File: src/rtl/shift_job_sequencer.sv
// Two-requester round-robin arbiter that programs the shift peripheral over its
// cs/we/reg_sel bus, waits out the shift, reads the result and returns it.
//
// state     | meaning
// ----------+---------------------------------------------------------------
// S_IDLE    | no job; arbitrate and ack one requester
// S_WR_INFO | write {dir, 11'b0, times} to the info register
// S_WR_ORIG | write the operand to the original register
// S_START   | pulse restart (sel=11), load the wait counter
// S_WAIT    | count down times+LAT cycles with sel parked on result
// S_READ    | capture the result from sh_data_out
// S_RSP     | present the result until rsp_ready
module shift_job_sequencer #(
    parameter int LAT = 2
) (
    input  logic        clk,
    input  logic        reset,
    input  logic        req0_valid,
    input  logic        req0_dir,
    input  logic [3:0]  req0_times,
    input  logic [15:0] req0_value,
    output logic        req0_ack,
    input  logic        req1_valid,
    input  logic        req1_dir,
    input  logic [3:0]  req1_times,
    input  logic [15:0] req1_value,
    output logic        req1_ack,
    output logic        rsp_valid,
    input  logic        rsp_ready,
    output logic        rsp_id,
    output logic [15:0] rsp_data,
    output logic        busy,
    output logic        sh_cs,
    output logic        sh_we,
    output logic [1:0]  sh_reg_sel,
    output logic [15:0] sh_data_in,
    input  logic [15:0] sh_data_out
);

    typedef enum logic [2:0] {
        S_IDLE,
        S_WR_INFO,
        S_WR_ORIG,
        S_START,
        S_WAIT,
        S_READ,
        S_RSP
    } state_t;

    state_t      state, state_nxt;
    logic        last_grant;
    logic        job_dir;
    logic [3:0]  job_times;
    logic [15:0] job_value;
    logic        job_id;
    logic [4:0]  wait_cnt;
    logic [15:0] rsp_data_q;
    logic        grant0, grant1;

    assign rsp_id   = job_id;
    assign rsp_data = rsp_data_q;

    always_comb begin
        state_nxt  = state;
        grant0     = 1'b0;
        grant1     = 1'b0;
        req0_ack   = 1'b0;
        req1_ack   = 1'b0;
        rsp_valid  = 1'b0;
        busy       = 1'b1;
        sh_cs      = 1'b0;
        sh_we      = 1'b0;
        sh_reg_sel = 2'b00;
        sh_data_in = 16'h0000;
        case (state)
            S_IDLE: begin
                busy = 1'b0;
                // Gated by reset so the acks stay low while reset is held.
                if (reset) begin
                    if (req0_valid && (!req1_valid || last_grant)) begin
                        grant0 = 1'b1;
                    end else if (req1_valid) begin
                        grant1 = 1'b1;
                    end
                end
                req0_ack = grant0;
                req1_ack = grant1;
                if (grant0 || grant1) begin
                    state_nxt = S_WR_INFO;
                end
            end
            S_WR_INFO: begin
                sh_cs      = 1'b1;
                sh_we      = 1'b1;
                sh_reg_sel = 2'b00;
                sh_data_in = {job_dir, 11'b0, job_times};
                state_nxt  = S_WR_ORIG;
            end
            S_WR_ORIG: begin
                sh_cs      = 1'b1;
                sh_we      = 1'b1;
                sh_reg_sel = 2'b01;
                sh_data_in = job_value;
                state_nxt  = S_START;
            end
            S_START: begin
                sh_cs      = 1'b1;
                sh_reg_sel = 2'b11;
                state_nxt  = S_WAIT;
            end
            S_WAIT: begin
                // Parked on result: holding sel=11 would keep the shifter in restart.
                sh_cs      = 1'b1;
                sh_reg_sel = 2'b10;
                if (wait_cnt == 5'd1) begin
                    state_nxt = S_READ;
                end
            end
            S_READ: begin
                sh_cs      = 1'b1;
                sh_reg_sel = 2'b10;
                state_nxt  = S_RSP;
            end
            S_RSP: begin
                rsp_valid = 1'b1;
                if (rsp_ready) begin
                    state_nxt = S_IDLE;
                end
            end
            default: begin
                state_nxt = S_IDLE;
            end
        endcase
    end

    always_ff @(posedge clk or negedge reset) begin
        if (!reset) begin
            state      <= S_IDLE;
            last_grant <= 1'b1;
            job_dir    <= 1'b0;
            job_times  <= 4'd0;
            job_value  <= 16'h0000;
            job_id     <= 1'b0;
            wait_cnt   <= 5'd0;
            rsp_data_q <= 16'h0000;
        end else begin
            state <= state_nxt;
            if (grant0) begin
                job_dir    <= req0_dir;
                job_times  <= req0_times;
                job_value  <= req0_value;
                job_id     <= 1'b0;
                last_grant <= 1'b0;
            end else if (grant1) begin
                job_dir    <= req1_dir;
                job_times  <= req1_times;
                job_value  <= req1_value;
                job_id     <= 1'b1;
                last_grant <= 1'b1;
            end
            if (state == S_START) begin
                wait_cnt <= {1'b0, job_times} + 5'(LAT);
            end else if (state == S_WAIT) begin
                wait_cnt <= wait_cnt - 5'd1;
            end
            if (state == S_READ) begin
                rsp_data_q <= sh_data_out;
            end
        end
    end

endmodule
File: config.mk
export PLATFORM = ihp-sg13g2
export DESIGN_NAME = shift_job_sequencer
export DESIGN_NICKNAME = d
export VERILOG_FILES = /design/src/rtl/shift_job_sequencer.sv
export SDC_FILE = /design/constraint.sdc
export NUM_CORES = 1
export LEC_CHECK = 0
export BUFFER_PORTS_ARGS = -buffer_cell sg13g2_buf_2
export CAP_MARGIN = 5
export CELL_PAD_IN_SITES_DETAIL_PLACEMENT = 0
export CELL_PAD_IN_SITES_GLOBAL_PLACEMENT = 1
export CORE_AREA = 24 24 137 140
export CTS_CLUSTER_SIZE = 7
export DETAILED_ROUTE_END_ITERATION = 8
export DIE_AREA = 0 0 161 164
export GPL_ROUTABILITY_DRIVEN = 0
export GPL_TIMING_DRIVEN = 0
export PLACE_DENSITY_LB_ADDON = 0.1
export SETUP_SLACK_MARGIN = 0.1
export SLEW_MARGIN = 20
export SYNTH_ARGS = -nofsm -noshare
export SYNTH_HDL_FRONTEND = slang
export SYNTH_SLANG_ARGS = --single-unit
File: constraint.sdc
create_clock -name clk -period 0.9 [get_ports clk]
set_input_delay 0.135 -clock clk [delete_from_list [all_inputs] [get_ports clk]]
set_output_delay 0.135 -clock clk [all_outputs]
set_load 0.02 [all_outputs]
File: ihp-sg13g2_excerpts/config.mk
# Excerpt of ihp-sg13g2/config.mk
# A value set with ?= is a default, which the design's own settings replace.
export DONT_USE_CELLS += \
sg13g2_lgcp_1 \
sg13g2_sighold \
sg13g2_slgcp_1 \
sg13g2_dfrbp_2
export IO_PLACER_V ?= Metal2
export IO_PLACER_H ?= Metal3
export CORE_MARGIN ?= 17.5
export PLACE_DENSITY ?= 0.65
export MIN_ROUTING_LAYER    ?= Metal2
export MAX_ROUTING_LAYER    ?= Metal5
File: ihp-sg13g2_excerpts/tech.lef
# Excerpt of ihp-sg13g2/lef/sg13g2_tech.lef
LAYER Metal1
  TYPE ROUTING ;
  DIRECTION HORIZONTAL ;
  PITCH 0.42 ;
  WIDTH 0.16 ;
END Metal1
LAYER Metal2
  TYPE ROUTING ;
  DIRECTION VERTICAL ;
  PITCH 0.48 ;
  WIDTH 0.20 ;
END Metal2
LAYER Metal3
  TYPE ROUTING ;
  DIRECTION HORIZONTAL ;
  PITCH 0.42 ;
  WIDTH 0.20 ;
END Metal3
LAYER Metal4
  TYPE ROUTING ;
  DIRECTION VERTICAL ;
  PITCH 0.48 ;
  WIDTH 0.20 ;
END Metal4
LAYER Metal5
  TYPE ROUTING ;
  DIRECTION HORIZONTAL ;
  PITCH 0.42 ;
  WIDTH 0.20 ;
END Metal5
# Excerpt of ihp-sg13g2/lef/sg13g2_stdcell.lef
SITE CoreSite
  CLASS CORE ;
  SIZE 0.48 BY 3.78 ;
END CoreSite
File: ihp-sg13g2_excerpts/setRC.tcl
# Excerpt of ihp-sg13g2/setRC.tcl
# kohm/um and pF/um, for estimates until the routed wires are extracted.
set_layer_rc -layer Metal2 -resistance 2.53519E-03 -capacitance 1.69121E-04
set_layer_rc -layer Metal3 -resistance 1.54329E-03 -capacitance 1.82832E-04
set_layer_rc -layer Metal4 -resistance 6.31424E-04 -capacitance 1.66454E-04
set_layer_rc -layer Metal5 -resistance 6.84051E-04 -capacitance 8.57431E-05
set_wire_rc -signal -resistance 2.07259E-03 -capacitance 1.73072E-04
set_wire_rc -clock -resistance 2.48603E-03 -capacitance 1.44812E-04
File: ihp-sg13g2_excerpts/cells.lib
/* Parts of the Liberty data used for synthesis and timing (excerpt, values as in the source).
   Cells: for some kinds of gate, the type with the most instances after synthesis (run 1). Some
   cells of the worst setup path after layout (run 1) are included. Some of that path's arcs have
   their delay table, with only the index points near the path's slews and loads. The other tables
   are samples, cut to their first index points. Other cells, attributes and tables are omitted. */
/* ihp-sg13g2/lib/sg13g2_stdcell_typ_1p20V_25C.lib */
library (sg13g2_stdcell_typ_1p20V_25C) {
  delay_model : table_lookup;
  capacitive_load_unit (1,pf);
  leakage_power_unit : "1pW";
  time_unit : "1ns";
  voltage_unit : "1V";
  nom_temperature : 25;
  nom_voltage : 1.2;
  operating_conditions (sg13g2_stdcell_typ_1p20V_25C) {
    process : 1;
    temperature : 25;
    voltage : 1.2;
  }
  lu_table_template (TIMING_DELAY_7x7ds1) {
    variable_1 : input_net_transition;
    variable_2 : total_output_net_capacitance;
  }
  power_lut_template (passive_POWER_7x1ds1) {
    variable_1 : input_transition_time;
  }
  cell (sg13g2_and2_1) {
    area : 9.072;
    cell_leakage_power : 137.61;
    pin (X) {
      direction : "output";
      function : "(A*B)";
    }
    pin (A) {
      direction : "input";
      capacitance : 0.00254256;
      rise_capacitance : 0.00254437;
      fall_capacitance : 0.00254074;
    }
    pin (B) {
      direction : "input";
      capacitance : 0.00253612;
      rise_capacitance : 0.0025895;
      fall_capacitance : 0.00248274;
    }
  }
  cell (sg13g2_and2_2) {
    area : 10.8864;
    pin (X) {
      direction : "output";
      function : "(A*B)";
      timing () {
        related_pin : "B";
        timing_sense : positive_unate;
        timing_type : combinational;
        cell_rise (TIMING_DELAY_7x7ds1) {
          index_1 ("0.0186, 0.0966");
          index_2 ("0.001, 0.0468");
          values ( \
            "0.0863817, 0.164218", \
            "0.119986, 0.198528" \
          );
        }
      }
    }
    pin (A) {
      direction : "input";
      capacitance : 0.00253864;
      rise_capacitance : 0.00254264;
      fall_capacitance : 0.00253463;
    }
    pin (B) {
      direction : "input";
      capacitance : 0.00255322;
      rise_capacitance : 0.00261141;
      fall_capacitance : 0.00249503;
    }
  }
  cell (sg13g2_buf_16) {
    area : 45.36;
    pin (X) {
      direction : "output";
      function : "A";
      timing () {
        related_pin : "A";
        timing_sense : positive_unate;
        timing_type : combinational;
        cell_rise (TIMING_DELAY_7x7ds1) {
          index_1 ("0.0186, 0.0966");
          index_2 ("0.001, 0.3744, 0.624");
          values ( \
            "0.0559696, 0.129942, 0.174003", \
            "0.09361, 0.168776, 0.212744" \
          );
        }
      }
    }
    pin (A) {
      direction : "input";
      capacitance : 0.0170499;
      rise_capacitance : 0.0173358;
      fall_capacitance : 0.016764;
    }
  }
  cell (sg13g2_buf_2) {
    area : 9.072;
    pin (X) {
      direction : "output";
      function : "A";
      timing () {
        related_pin : "A";
        timing_sense : positive_unate;
        timing_type : combinational;
        cell_rise (TIMING_DELAY_7x7ds1) {
          index_1 ("0.0186, 0.0966");
          index_2 ("0.001, 0.0468");
          values ( \
            "0.0560683, 0.126202", \
            "0.0935084, 0.164723" \
          );
        }
      }
    }
    pin (A) {
      direction : "input";
      capacitance : 0.00261926;
      rise_capacitance : 0.002663;
      fall_capacitance : 0.00257552;
    }
  }
  cell (sg13g2_buf_8) {
    area : 23.5872;
    pin (X) {
      direction : "output";
      function : "A";
      timing () {
        related_pin : "A";
        timing_sense : positive_unate;
        timing_type : combinational;
        cell_rise (TIMING_DELAY_7x7ds1) {
          index_1 ("0.0186, 0.0966");
          index_2 ("0.001, 0.1872");
          values ( \
            "0.0558704, 0.128711", \
            "0.0936785, 0.167695" \
          );
        }
      }
    }
    pin (A) {
      direction : "input";
      capacitance : 0.00856578;
      rise_capacitance : 0.00870885;
      fall_capacitance : 0.00842272;
    }
  }
  cell (sg13g2_dfrbpq_1) {
    area : 48.9888;
    cell_leakage_power : 510.516;
    pin (Q) {
      direction : "output";
      function : "IQ";
    }
    pin (CLK) {
      direction : "input";
      capacitance : 0.00276968;
      rise_capacitance : 0.00296935;
      fall_capacitance : 0.00253673;
      internal_power () {
        rise_power (passive_POWER_7x1ds1) {
          index_1 ("0.0186, 0.0966, 0.174");
          values ( \
            "0.0110468, 0.0106605, 0.0106869" \
          );
        }
      }
    }
    pin (D) {
      direction : "input";
      capacitance : 0.00141962;
      rise_capacitance : 0.00140953;
      fall_capacitance : 0.00142972;
    }
    pin (RESET_B) {
      direction : "input";
      capacitance : 0.00508666;
      rise_capacitance : 0.00509659;
      fall_capacitance : 0.00507838;
    }
    ff (IQ,IQN) {
      clear : "RESET_B'";
      clocked_on : "CLK";
      next_state : "D";
    }
  }
  cell (sg13g2_dfrbpq_2) {
    area : 50.8032;
    pin (Q) {
      direction : "output";
      function : "IQ";
      timing () {
        related_pin : "CLK";
        timing_sense : non_unate;
        timing_type : rising_edge;
        cell_rise (TIMING_DELAY_7x7ds1) {
          index_1 ("0.0186, 0.0966, 0.174");
          index_2 ("0.001, 0.0468, 0.078");
          values ( \
            "0.167479, 0.239245, 0.282804", \
            "0.205028, 0.276785, 0.320311", \
            "0.230715, 0.302456, 0.345941" \
          );
        }
      }
    }
    pin (CLK) {
      direction : "input";
      capacitance : 0.00277906;
      rise_capacitance : 0.00297907;
      fall_capacitance : 0.00254571;
    }
    pin (D) {
      direction : "input";
      capacitance : 0.00142328;
      rise_capacitance : 0.00141333;
      fall_capacitance : 0.00143324;
    }
    pin (RESET_B) {
      direction : "input";
      capacitance : 0.00513072;
      rise_capacitance : 0.00514108;
      fall_capacitance : 0.00512209;
    }
    ff (IQ,IQN) {
      clear : "RESET_B'";
      clocked_on : "CLK";
      next_state : "D";
    }
  }
  cell (sg13g2_mux2_1) {
    area : 18.144;
    cell_leakage_power : 246.339;
    pin (X) {
      direction : "output";
      function : "(!S*A0)+(S*A1)";
    }
    pin (A0) {
      direction : "input";
      capacitance : 0.00278055;
      rise_capacitance : 0.00282301;
      fall_capacitance : 0.00273808;
    }
    pin (A1) {
      direction : "input";
      capacitance : 0.00288461;
      rise_capacitance : 0.0029269;
      fall_capacitance : 0.00284232;
    }
    pin (S) {
      direction : "input";
      capacitance : 0.00505031;
      rise_capacitance : 0.00509659;
      fall_capacitance : 0.00500403;
    }
  }
  cell (sg13g2_nand2b_1) {
    area : 9.072;
    pin (Y) {
      direction : "output";
      function : "!(!A_N*B)";
      timing () {
        related_pin : "A_N";
        timing_sense : positive_unate;
        timing_type : combinational;
        cell_rise (TIMING_DELAY_7x7ds1) {
          index_1 ("0.0186, 0.0966, 0.174");
          index_2 ("0.001, 0.0234");
          values ( \
            "0.0520899, 0.117563", \
            "0.0854411, 0.151485", \
            "0.106475, 0.173123" \
          );
        }
      }
    }
    pin (A_N) {
      direction : "input";
      capacitance : 0.00224218;
      rise_capacitance : 0.0022721;
      fall_capacitance : 0.00221226;
    }
    pin (B) {
      direction : "input";
      capacitance : 0.00302537;
      rise_capacitance : 0.00314371;
      fall_capacitance : 0.00290704;
    }
  }
  cell (sg13g2_nor2b_2) {
    area : 12.7008;
    pin (Y) {
      direction : "output";
      function : "!(A+!B_N)";
      timing () {
        related_pin : "B_N";
        timing_sense : positive_unate;
        timing_type : combinational;
        cell_rise (TIMING_DELAY_7x7ds1) {
          index_1 ("0.0186, 0.0966");
          index_2 ("0.001, 0.0468, 0.078");
          values ( \
            "0.0785573, 0.213982, 0.30378", \
            "0.116584, 0.252127, 0.34221" \
          );
        }
      }
    }
    pin (A) {
      direction : "input";
      capacitance : 0.00567165;
      rise_capacitance : 0.00582798;
      fall_capacitance : 0.00551533;
    }
    pin (B_N) {
      direction : "input";
      capacitance : 0.00268047;
      rise_capacitance : 0.00272502;
      fall_capacitance : 0.00263592;
    }
  }
}
## Use of the excerpt's cells after synthesis (run 1)

Instances and area:

| cell type | number | area (um^2) |
|---|---|---|
| mux2_1 | 61 | 1106.8 |
| dfrbpq_1 | 47 | 2302.5 |
| and2_1 | 14 | 127.0 |
| nand2b_1 | 3 | 27.2 |
| nor2b_2 | 1 | 12.7 |
| buf_2 | 1 | 9.1 |
| other types (20) | 85 | 781.7 |
| all cells | 212 | 4367.0 |

## Slew, load and delay along the final worst setup path (run 1)

Extracted parasitics: loads include the wires, and delays are computed at the effective capacitance, not at the whole load.

- Kind: flip-flop to output port
- Launch clock arrival: 0.2339 ns

Arc by arc:

| cell type | arc | edge in and out | wire delay to the input (ns) | input transition (ns) | load (pF) | arc delay (ns) | arrival at the output (ns) |
|---|---|---|---|---|---|---|---|
| dfrbpq_2 | CLK to Q | rise to rise | 0.0000 | 0.0464 | 0.0137 | 0.2006 | 0.4346 |
| buf_8 | A to X | rise to rise | 0.0002 | 0.0412 | 0.0220 | 0.0750 | 0.5097 |
| buf_16 | A to X | rise to rise | 0.0003 | 0.0250 | 0.0263 | 0.0640 | 0.5740 |
| buf_1 | A to X | rise to rise | 0.0001 | 0.0207 | 0.0067 | 0.0674 | 0.6415 |
| nor2b_2 | B_N to Y | rise to rise | 0.0001 | 0.0363 | 0.0138 | 0.1249 | 0.7665 |
| and2_2 | B to X | rise to rise | 0.0001 | 0.0724 | 0.0087 | 0.1226 | 0.8892 |
| nand2b_1 | A_N to Y | rise to rise | 0.0001 | 0.0366 | 0.0041 | 0.0687 | 0.9580 |
| buf_2 | A to X | rise to rise | 0.0000 | 0.0390 | 0.0097 | 0.0792 | 1.0373 |
| buf_8 | A to X | rise to rise | 0.0001 | 0.0316 | 0.0232 | 0.0708 | 1.1082 |

- Data arrival time: 1.1086 ns
- Required time: 0.7650 ns
- Slack: -0.3436 ns

==> qor.txt, run 1 <==
VDD IR max = 14.2 mV
post-route core utilization = 0.543
Fin. Hold Viols = 0
Synth cell types = 26
worst setup margin = -0.344 ns
Fmax = 804 MHz
max-slew violations = 0
CP top delay family = buffers and inverters
Die X = 161 um
P_int = 7.97 mW
slowest CP cell = dfrbpq_2
WL Metal4 = 64 um
ranking of synthesized cells by area = dfrbpq_1 53%, mux2_1 25%, and2_1 2.9%
Clock Pin Slew Worst Setup and Hold Paths = 0.05 ns
initial antenna violation count = 0
Starting Density = 0.341
DRT Metal2 WL = 6200 um
CP Cell Sequence = buf_8 > buf_16 > buf_1 > nor2b_2 > and2_2 > nand2b_1 > buf_2 > buf_8
largest net degree at the start of global routing = 9
clk root buf = buf_4
gr usage total = 0.0596
Ports = 104
Commonest cells post-synth = 61 x mux2_1, 47 x dfrbpq_1, 14 x and2_1
Slew Limit Headroom = 0.903
DRT Wirelength = 11,600 um
post-synth top area cell = dfrbpq_1
final count of negative-setup-slack endpoints = 69
cell area power density = 1580 nW/um^2
WHS = 0.0865 ns
register area share after synthesis = 0.527
post-layout min period = 1.24 ns
Routed Antenna Nets = 0
Net Switching = 2.99 mW
Setup crit start kind = register
clock sink total = 47
Mapped Cells = 212
Pre-antenna DRT Iters = 4
crit path buf inv count = 5
XOR/XNOR Fraction of Synth Area = 0.00997
Syn Area/Cell = 20.6 um^2
Worst-Skew Late Latency = 0.24 ns
mux share of post-synthesis cell area = 0.253
Sw Share = 0.273
Longest Clk Path Bufs = 2
top_reg_cell synth = dfrbpq_1
crit end category = output port
row cnt = 30
Synth-to-Final Area Change = 59.1%
Critical Path AT = 1.11 ns
simple-gate area share of the yosys netlist = 0.110
DRT iter0 DRCs = 97
tap cell count = 0
Comb power frac = 0.490
CTS tree = built
worst-path fanout max = 6
Yosys Warn Count = 1
largest family of logic cells by synthesized area = multiplexers
first-pass GRT wire length = 16,900 um
total CTS buffers = 9
RSZ-0062 raised after global routing = yes
nets = 451
CP peak stage delay = 0.20 ns
leakage = 433 nW
drt via density = 5.44
Die H = 164 um
compound-cell area share of the yosys netlist = 0.0648
Setup Skew = 0.00510 ns
Req. time, crit path = 0.76 ns
Synth Net Count = 275
final period utilization = 1.38
max-fanout violation count = 0
Max-Cap Viols = 0
CP most frequent cell = buf_8
outcome = complete, but fails checks
Port Buffers = 103
die area = 26,400 um^2
CORE AREA = 12,800 um^2
total negative slack = -19.45 ns
GRT Residual Overflow = 0
Flop pwr share = 0.426
WS Path Type = reg -> out
DR DRC count = 0
CTS H-tree depth = 3
mapped cell area = 4370 um^2
routed length per instance = 29.4 um
dpl hpwl = 8650 um
# diodes = 0
worst-margin pin slew = 0.243 ns
vias in the first global route = 2,399
layout cell share with drive strength beyond 1 = 0.491
HP Class = in -> reg
count leader, synth = mux2_1
clock group share of total power = 0.085
Synth top area share = 0.527
DR vias = 2,139
Metal3 wire length = 5300 um
Synth Register Bits = 47
failing checks = negative setup slack
-- cells by family after synthesis --
| group | Yosys count |
|---|---|
| muxes | 61 |
| AOI/OAI and AO/OA | 29 |
| xor gates and xnor gates | 3 |
| DFF | 47 |
| and+or+nand+nor | 54 |
| buffers and inverters | 18 |
-- worst paths after layout --
| check | end | startpoint | slack [ns] | depth (start not counted) |
|---|---|---|---|---|
| min reg2reg | rsp_data[10] | rsp_data[10] | 0.32 | 1 |
| min in group asynchronous | job_value[9] | reset | 0.18 | 2 |
| max in group asynchronous | rsp_data[15] | reset | 0.30 | 4 |
| max reg2reg | job_value[3] | state[1] | -0.33 | 9 |
| min | rsp_data[0] | sh_data_out[0] | 0.09 | 2 |
| max | sh_reg_sel[1] | state[1] | -0.34 | 8 |
-- layout by cell type, fill, tap and decap left out, drive strengths merged --
cell,netlist,layout
a21oi,13,13
o21ai,7,7
and3,1,1
nand3b,1,1
a21o,2,2
or2,2,2
xnor2,3,3
mux2,61,61
a22oi,7,7
or3,1,1
nor3,4,4
nand4,1,1
buf,12,192
nor2,13,13
and2,14,14
inv,6,7
nand3,4,4
nand2,7,7
nor2b,3,3
nand2b,3,3
dfrbpq,47,47
-- worst register-to-register path, stage by stage, from the launching register on --
cell and delay (ns):
dfrbpq_2 0.20, buf_1 0.06, buf_2 0.07, nor3_2 0.14, and2_2 0.16, o21ai_1 0.10, buf_2 0.11, buf_8 0.08
buf_16 0.08, mux2_1 0.13
-- metal layers --
layer,GRT usage,part of all wire,vias up
Metal3,0.0998,0.46,20
Metal1,-,-,1144
Metal5,0,0,-
Metal4,0,0.0055,0
Metal2,0.144,0.54,975
-- power groups by stage --
stage | Sequential, mW | Combinational, mW | Clock [mW]
2_1_floorplan | 4.81 | 2.11 | 0
3_3_place_gp | 4.69 | 3.42 | 0
3_5_place_dp | 4.69 | 3.51 | 0
4_1_cts | 4.67 | 5.17 | 0.965
5_1_grt | 4.76 | 5.75 | 1.05
6_report | 4.67 | 5.37 | 0.929
-- through the flow --
step / setup slack (ns) / power [mW] / instances / area (um^2)
after CTS: -0.352 / 10.8 / 386 / 6810
after detailed placement: -0.765 / 8.20 / 333 / 5530
after floorplan: -0.0503 / 6.92 / 212 / 4460
after global routing: -0.437 / 11.6 / 393 / 6950
final: -0.344 / 11.0 / 393 / 6950
after global placement: -0.595 / 8.11 / 315 / 5400
-- sequential cells by signal (all words and copies together), names as in the netlist --
name and flops:
last_grant 1, rsp_id 1, state 3, rsp_data 16
wait_cnt 5, job_value 16, job_times 4, job_dir 1
-- area by class of cell --
type                       count  area, um^2
sequential                    47        2310
clock buffer                  15         174
clock inverter                 1        5.44
fill                         701        5840
timing repair buffer         165        2190
multi-input combinational    147        2020
buffer                        12         214
inverter                       6        43.5
-- timing repair --
action / 4_1_cts / 5_1_grt
cloned: 0 / 0
resized for setup: 96 / 15
hold buffers: 0 / 0
setup buffers: 37 / 7
pin swaps: 19 / 15
endpoints found under the setup margin: 71 / 71
(Power assumes the default switching activity.)
==> run 2, diff against run 1 <==
Settings changed: RECOVER_POWER set to 50.
==> run 2 against run 1 <==
Against the previous run:
- the flow still finishes with violations (negative setup slack)
- critical path type unchanged
- largest power group unchanged
- maximum frequency about the same
- power barely moved
- core utilization hardly changed
- clock skew hardly changed
- final cell count stayed put
==> qor.txt, run 2 (same netlist as run 1, synthesis figures left out) <==
DR DRC count = 0 (unchanged)
crit end category = output port
R2R setup slack = -0.33 ns (about the same)
max-slew violations = 0 (unchanged)
Ports = 104 (unchanged)
CP Cell Sequence = buf_8 > buf_16 > buf_1 > nor2b_2 > and2_2 > nand2b_1 > buf_2 > buf_8
dpl hpwl = 8650 um (unchanged)
Die H = 164 um (unchanged)
HP Class = in -> reg
row cnt = 30 (unchanged)
Port Buffers = 103 (unchanged)
Worst setup endpoint = sh_reg_sel[1]
commonest non-fill, non-tap cell in the layout = buf_2
die area = 26,400 um^2 (unchanged)
Flop pwr share = 0.425 (about the same)
outcome = complete, but fails checks
cell area power density = 1580 nW/um^2 (+0.12%)
Critical Path Start = state[1]
tap cell count = 0 (unchanged)
Comb power frac = 0.489 (about the same)
Register-to-Register Path Depth = 9 (unchanged)
post-layout min period = 1.24 ns (-0.000572 ns)
crit path buf inv count = 5 (unchanged)
CORE AREA = 12,800 um^2 (unchanged)
Fin. Hold Viols = 0 (unchanged)
CP top delay family = buffers and inverters
vias in the first global route = 2,399 (unchanged)
Longest Clk Path Bufs = 2 (unchanged)
failing checks = negative setup slack
DR vias = 2,131 (-0.37%)
CP most frequent cell = buf_8
WS Path Type = reg -> out
# diodes = 0 (unchanged)
Sw Share = 0.273 (+0.000501)
Clock Pin Slew Worst Setup and Hold Paths = 0.05 ns (about the same)
Crit path depth = 8 (unchanged)
Metal2 Track Usage GR = 0.144 (unchanged)
clk root buf = buf_4
final count of negative-setup-slack endpoints = 69 (unchanged)
Slew Limit Headroom = 0.903 (unchanged)
Net Switching = 3.00 mW (+0.23%)
Req. time, crit path = 0.76 ns (about the same)
worst setup margin = -0.343 ns (+0.000572 ns)
worst-path fanout max = 6 (unchanged)
Synth-to-Final Area Change = 59.0% (about the same)
Layout Cells excl Fill = 393 (unchanged)
fillcell total = 702 (+0.14%)
total CTS buffers = 9 (unchanged)
Fmax = 805 MHz (about the same)
Starting Density = 0.341 (unchanged)
GR Layer Usage Metal3 = 0.0998 (unchanged)
CP peak stage delay = 0.20 ns (about the same)
RR Endpoint = job_value[3]
commonest cells after routing, fill and taps aside = 93 x buf_2, 61 x mux2_1, 45 x dfrbpq_1
WHS = 0.0848 ns (-0.00177 ns)
Routed Antenna Nets = 0 (unchanged)
Setup Skew = 0.00534 ns (+0.000239 ns)
placed insts = 333 (unchanged)
DRT Wirelength = 11,500 um (-0.16%)
P_int = 7.97 mW (about the same)
Die X = 161 um (unchanged)
final period utilization = 1.38 (about the same)
slowest CP cell = dfrbpq_2
Setup crit start kind = register
Worst-Skew Late Latency = 0.24 ns (about the same)
Critical Path AT = 1.11 ns (about the same)
Metal4 Use GR = 0 (unchanged)
DRT iter0 DRCs = 99 (+2.1%)
VDD IR max = 14.2 mV (-0.10%)
Max-Cap Viols = 0 (unchanged)
clock sink total = 47 (unchanged)
first-pass GRT wire length = 16,900 um (unchanged)
nets = 451 (unchanged)
leakage = 433 nW (about the same)
initial antenna violation count = 0 (unchanged)
drt via density = 5.42 (-0.37%)
Pre-antenna DRT Iters = 4 (unchanged)
CTS tree = built
CTS H-tree depth = 3 (unchanged)
GRT Residual Overflow = 0 (unchanged)
worst-margin pin slew = 0.243 ns (unchanged)
gr usage total = 0.0596 (unchanged)
Crit Reg-Reg Startpoint = state[1]
routed length per instance = 29.4 um (-0.16%)
max-fanout violation count = 0 (unchanged)
clock group share of total power = 0.085 (about the same)
layout cell share with drive strength beyond 1 = 0.483 (-0.00763)
gr busiest metal = Metal2
largest net degree at the start of global routing = 9 (unchanged)
RSZ-0062 raised after global routing = yes
## run 2: cell count changes in the layout (fill, tap and decap cells not counted)
cell / previous run / this run
buf_2: 96 / 93
buf_1: 37 / 40
## run 2: area by class of cell
type                            count  area [um^2]  share of cell area
Clock buffer                       15          174              0.0251
Timing Repair Buffer              165         2180               0.314
Inverter                            6         43.5             0.00627
Clock inverter                      1         5.44            0.000784
Buffer                             12          214              0.0308
Sequential cell                    47         2310               0.332
Multi-Input combinational cell    147         2020               0.291
## run 2: per-layer routing
metal   routed length [um]  up-vias  share of wire
Metal5                   0        -              0
Metal4                  64        0         0.0055
Metal3                5300       20           0.46
Metal2                6190      967           0.54
Metal1                   -     1144              -
## run 2: how the worst min path moves through the flow
stage	start	to	slack [ns]	cells past startpoint
2_1_floorplan	reset	job_dir	0.23	0
3_3_place_gp	job_value[8]	job_value[8]	0.31	1
3_5_place_dp	job_value[11]	job_value[11]	0.31	1
4_1_cts	sh_data_out[0]	rsp_data[0]	0.07	2
5_1_grt	sh_data_out[0]	rsp_data[0]	0.06	2
6_report	sh_data_out[1]	rsp_data[1]	0.08	2
## run 2: what timing repair did
action,in CTS,in global routing
pin swaps,19,15
hold buffers,0,0
gates resized for setup,96,15
setup buffers,37,7
endpoints found under the setup margin,71,71
## run 2: per-stage QoR
step	total power [mW]	util	worst slack (ns)	cell area [um^2]	setup TNS, ns
final	11.0	0.543	-0.343	6940	-19.39
after global routing	11.6	0.543	-0.437	6940	-24.79
after CTS	10.8	0.532	-0.352	6810	-17.64
after detailed placement	8.20	0.432	-0.765	5530	-32.15
after global placement	8.11	0.422	-0.595	5400	-24.39
after floorplan	6.92	-	-0.0503	4460	-1.45
## run 2: power groups by stage
| stage | Sequential, mW | Clock, mW | Combinational, mW |
|---|---|---|---|
| 2_1_floorplan | 4.81 | 0 | 2.11 |
| 3_3_place_gp | 4.69 | 0 | 3.42 |
| 3_5_place_dp | 4.69 | 0 | 3.51 |
| 4_1_cts | 4.67 | 0.965 | 5.17 |
| 5_1_grt | 4.76 | 1.05 | 5.75 |
| 6_report | 4.67 | 0.936 | 5.37 |
==> run 3, diff against run 2 <==
Settings changed: ABC_CLOCK_PERIOD_IN_PS set to 900, HOLD_SLACK_MARGIN set to 0.1.
==> run 3 against run 2 <==
Against the previous run:
- the flow still finishes with violations (negative setup slack)
- largest power group unchanged
- core utilization up 2.2 points
- sequential cell count stayed put
- via count is 1.8% higher
- clock power shrank 0.6%
- cell area is 4.0% higher
- global-route usage rose by 0.18 points
- routed wire length grew 3.1%
- die area did not move
==> qor.txt, run 3 (same netlist as run 1, synthesis figures left out) <==
Starting Density = 0.341 (unchanged)
RSZ-0062 raised after global routing = yes
CORE AREA = 12,800 um^2 (unchanged)
Longest Clk Path Bufs = 2 (unchanged)
commonest cells after routing, fill and taps aside = 92 x buf_2, 61 x mux2_1, 45 x dfrbpq_1
final count of negative-setup-slack endpoints = 69 (unchanged)
Fmax = 805 MHz (about the same)
Post-Place Worst Slack = -0.765 ns (unchanged)
dpl hpwl = 8650 um (unchanged)
max-slew violations = 0 (unchanged)
routed length per instance = 29.0 um (-1.1%)
Max-Cap Viols = 0 (unchanged)
cell area power density = 1530 nW/um^2 (-3.2%)
Clock Pin Slew Worst Setup and Hold Paths = 0.05 ns (about the same)
VDD IR max = 17.2 mV (+21%)
drt via density = 5.29 (-2.4%)
Fin. Hold Viols = 0 (unchanged)
placed insts = 333 (unchanged)
max-fanout violation count = 0 (unchanged)
Pre-antenna DRT Iters = 4 (unchanged)
Setup Skew = 0.00514 ns (-0.000197 ns)
CP peak stage delay = 0.20 ns (about the same)
gr usage total = 0.0614 (+0.00185)
CP most frequent cell = buf_8
Register-to-Register Path Depth = 9 (unchanged)
row cnt = 30 (unchanged)
GRT Residual Overflow = 0 (unchanged)
layout cell share with drive strength beyond 1 = 0.461 (-0.0225)
Metal2 Track Usage GR = 0.151 (+0.00716)
Crit path depth = 8 (unchanged)
worst-margin pin slew = 0.245 ns (+0.00184 ns)
worst setup margin = -0.342 ns (+0.000826 ns)
CTS tree = built
Layout Cells excl Fill = 410 (+4.3%)
commonest non-fill, non-tap cell in the layout = buf_2
WS Path Type = reg -> out
leakage = 424 nW (-2.2%)
die area = 26,400 um^2 (unchanged)
Worst-Skew Late Latency = 0.24 ns (about the same)
Setup crit start kind = register
Slew Limit Headroom = 0.902 (about the same)
Die X = 161 um (unchanged)
DR DRC count = 0 (unchanged)
Routed Antenna Nets = 0 (unchanged)
DRT iter0 DRCs = 112 (+13%)
post-layout min period = 1.24 ns (-0.000826 ns)
Synth-to-Final Area Change = 65.3%
HP Class = in -> reg
vias in the first global route = 2,464 (+2.7%)
R2R setup slack = -0.32 ns (about the same)
GR Layer Usage Metal3 = 0.101 (+0.00105)
outcome = complete, but fails checks
Metal4 Use GR = 0 (unchanged)
CP top delay family = buffers and inverters
DR vias = 2,169 (+1.8%)
slowest CP cell = dfrbpq_2
initial antenna violation count = 0 (unchanged)
DRT Wirelength = 11,900 um (+3.1%)
final period utilization = 1.38 (about the same)
Critical Path AT = 1.11 ns (about the same)
Ports = 104 (unchanged)
Cells on Worst Hold Path = 3 (+1)
clk root buf = buf_4
Die H = 164 um (unchanged)
first-pass GRT wire length = 17,500 um (+3.3%)
crit end category = output port
failing checks = negative setup slack
Req. time, crit path = 0.76 ns (about the same)
nets = 468 (+3.8%)
tap cell count = 0 (unchanged)
CP Cell Sequence = buf_8 > buf_16 > buf_1 > nor2b_2 > and2_2 > nand2b_1 > buf_2 > buf_8
worst-path fanout max = 6 (unchanged)
total CTS buffers = 9 (unchanged)
clock sink total = 47 (unchanged)
largest net degree at the start of global routing = 9 (unchanged)
gr busiest metal = Metal2
CTS H-tree depth = 3 (unchanged)
crit path buf inv count = 5 (unchanged)
# diodes = 0 (unchanged)
Port Buffers = 103 (unchanged)
## run 3: report_power, final
group / switching, mW / internal, mW
registers: 0.425 / 4.25
logic: 2.12 / 3.31
clock network: 0.484 / 0.446
total: 3.03 / 8.01
## run 3: metrics by stage
stage | utilization | setup TNS [ns] | cell area [um^2] | power [mW] | hold WS [ns]
finish | 0.564 | -18.98 | 7220 | 11.0 | 0.144
global route | 0.564 | -24.64 | 7220 | 11.6 | 0.129
CTS | 0.554 | -17.64 | 7080 | 10.8 | 0.128
detailed placement | 0.432 | -32.15 | 5530 | 8.20 | 0.309
global placement | 0.422 | -24.39 | 5400 | 8.11 | 0.307
floorplan | - | -1.45 | 4460 | 6.92 | 0.232
## run 3: repair_timing
action / in CTS / in global routing
setup buffers: 37 / 7
setup endpoints to repair: 71 / 71
resized for setup: 96 / 14
pin swaps: 19 / 15
hold buffers: 17 / 0
hold endpoints to repair: 17 / 0
## run 3: layout make-up
cell class	instances	area (um^2)
fillers	674	5570
repair buffers	182	2460
flip-flops and latches	47	2310
multi-input cells	147	2020
plain buffers	12	214
clock buffers	15	174
inverters	6	43.5
clock inverters	1	5.44
## run 3: worst min-delay path, stage by stage
cell	delay, ns
buf_2	0.06
a21oi_1	0.06
or2_1	0.09
## run 3: routing by layer
metal   share of wire  routed length (um)
Metal5              0                   0
Metal4         0.0085                 101
Metal3           0.45                5320
Metal2           0.54                6480
## run 3: worst paths after layout
check | from | endpoint
worst max-delay path | state[1] | sh_reg_sel[1]
worst min-delay path | rsp_ready | state[1]
worst max register to register | state[1] | job_value[3]
worst min register to register | rsp_data[10] | rsp_data[10]
max in group asynchronous | reset | rsp_data[15]
min in group asynchronous | reset | job_value[9]
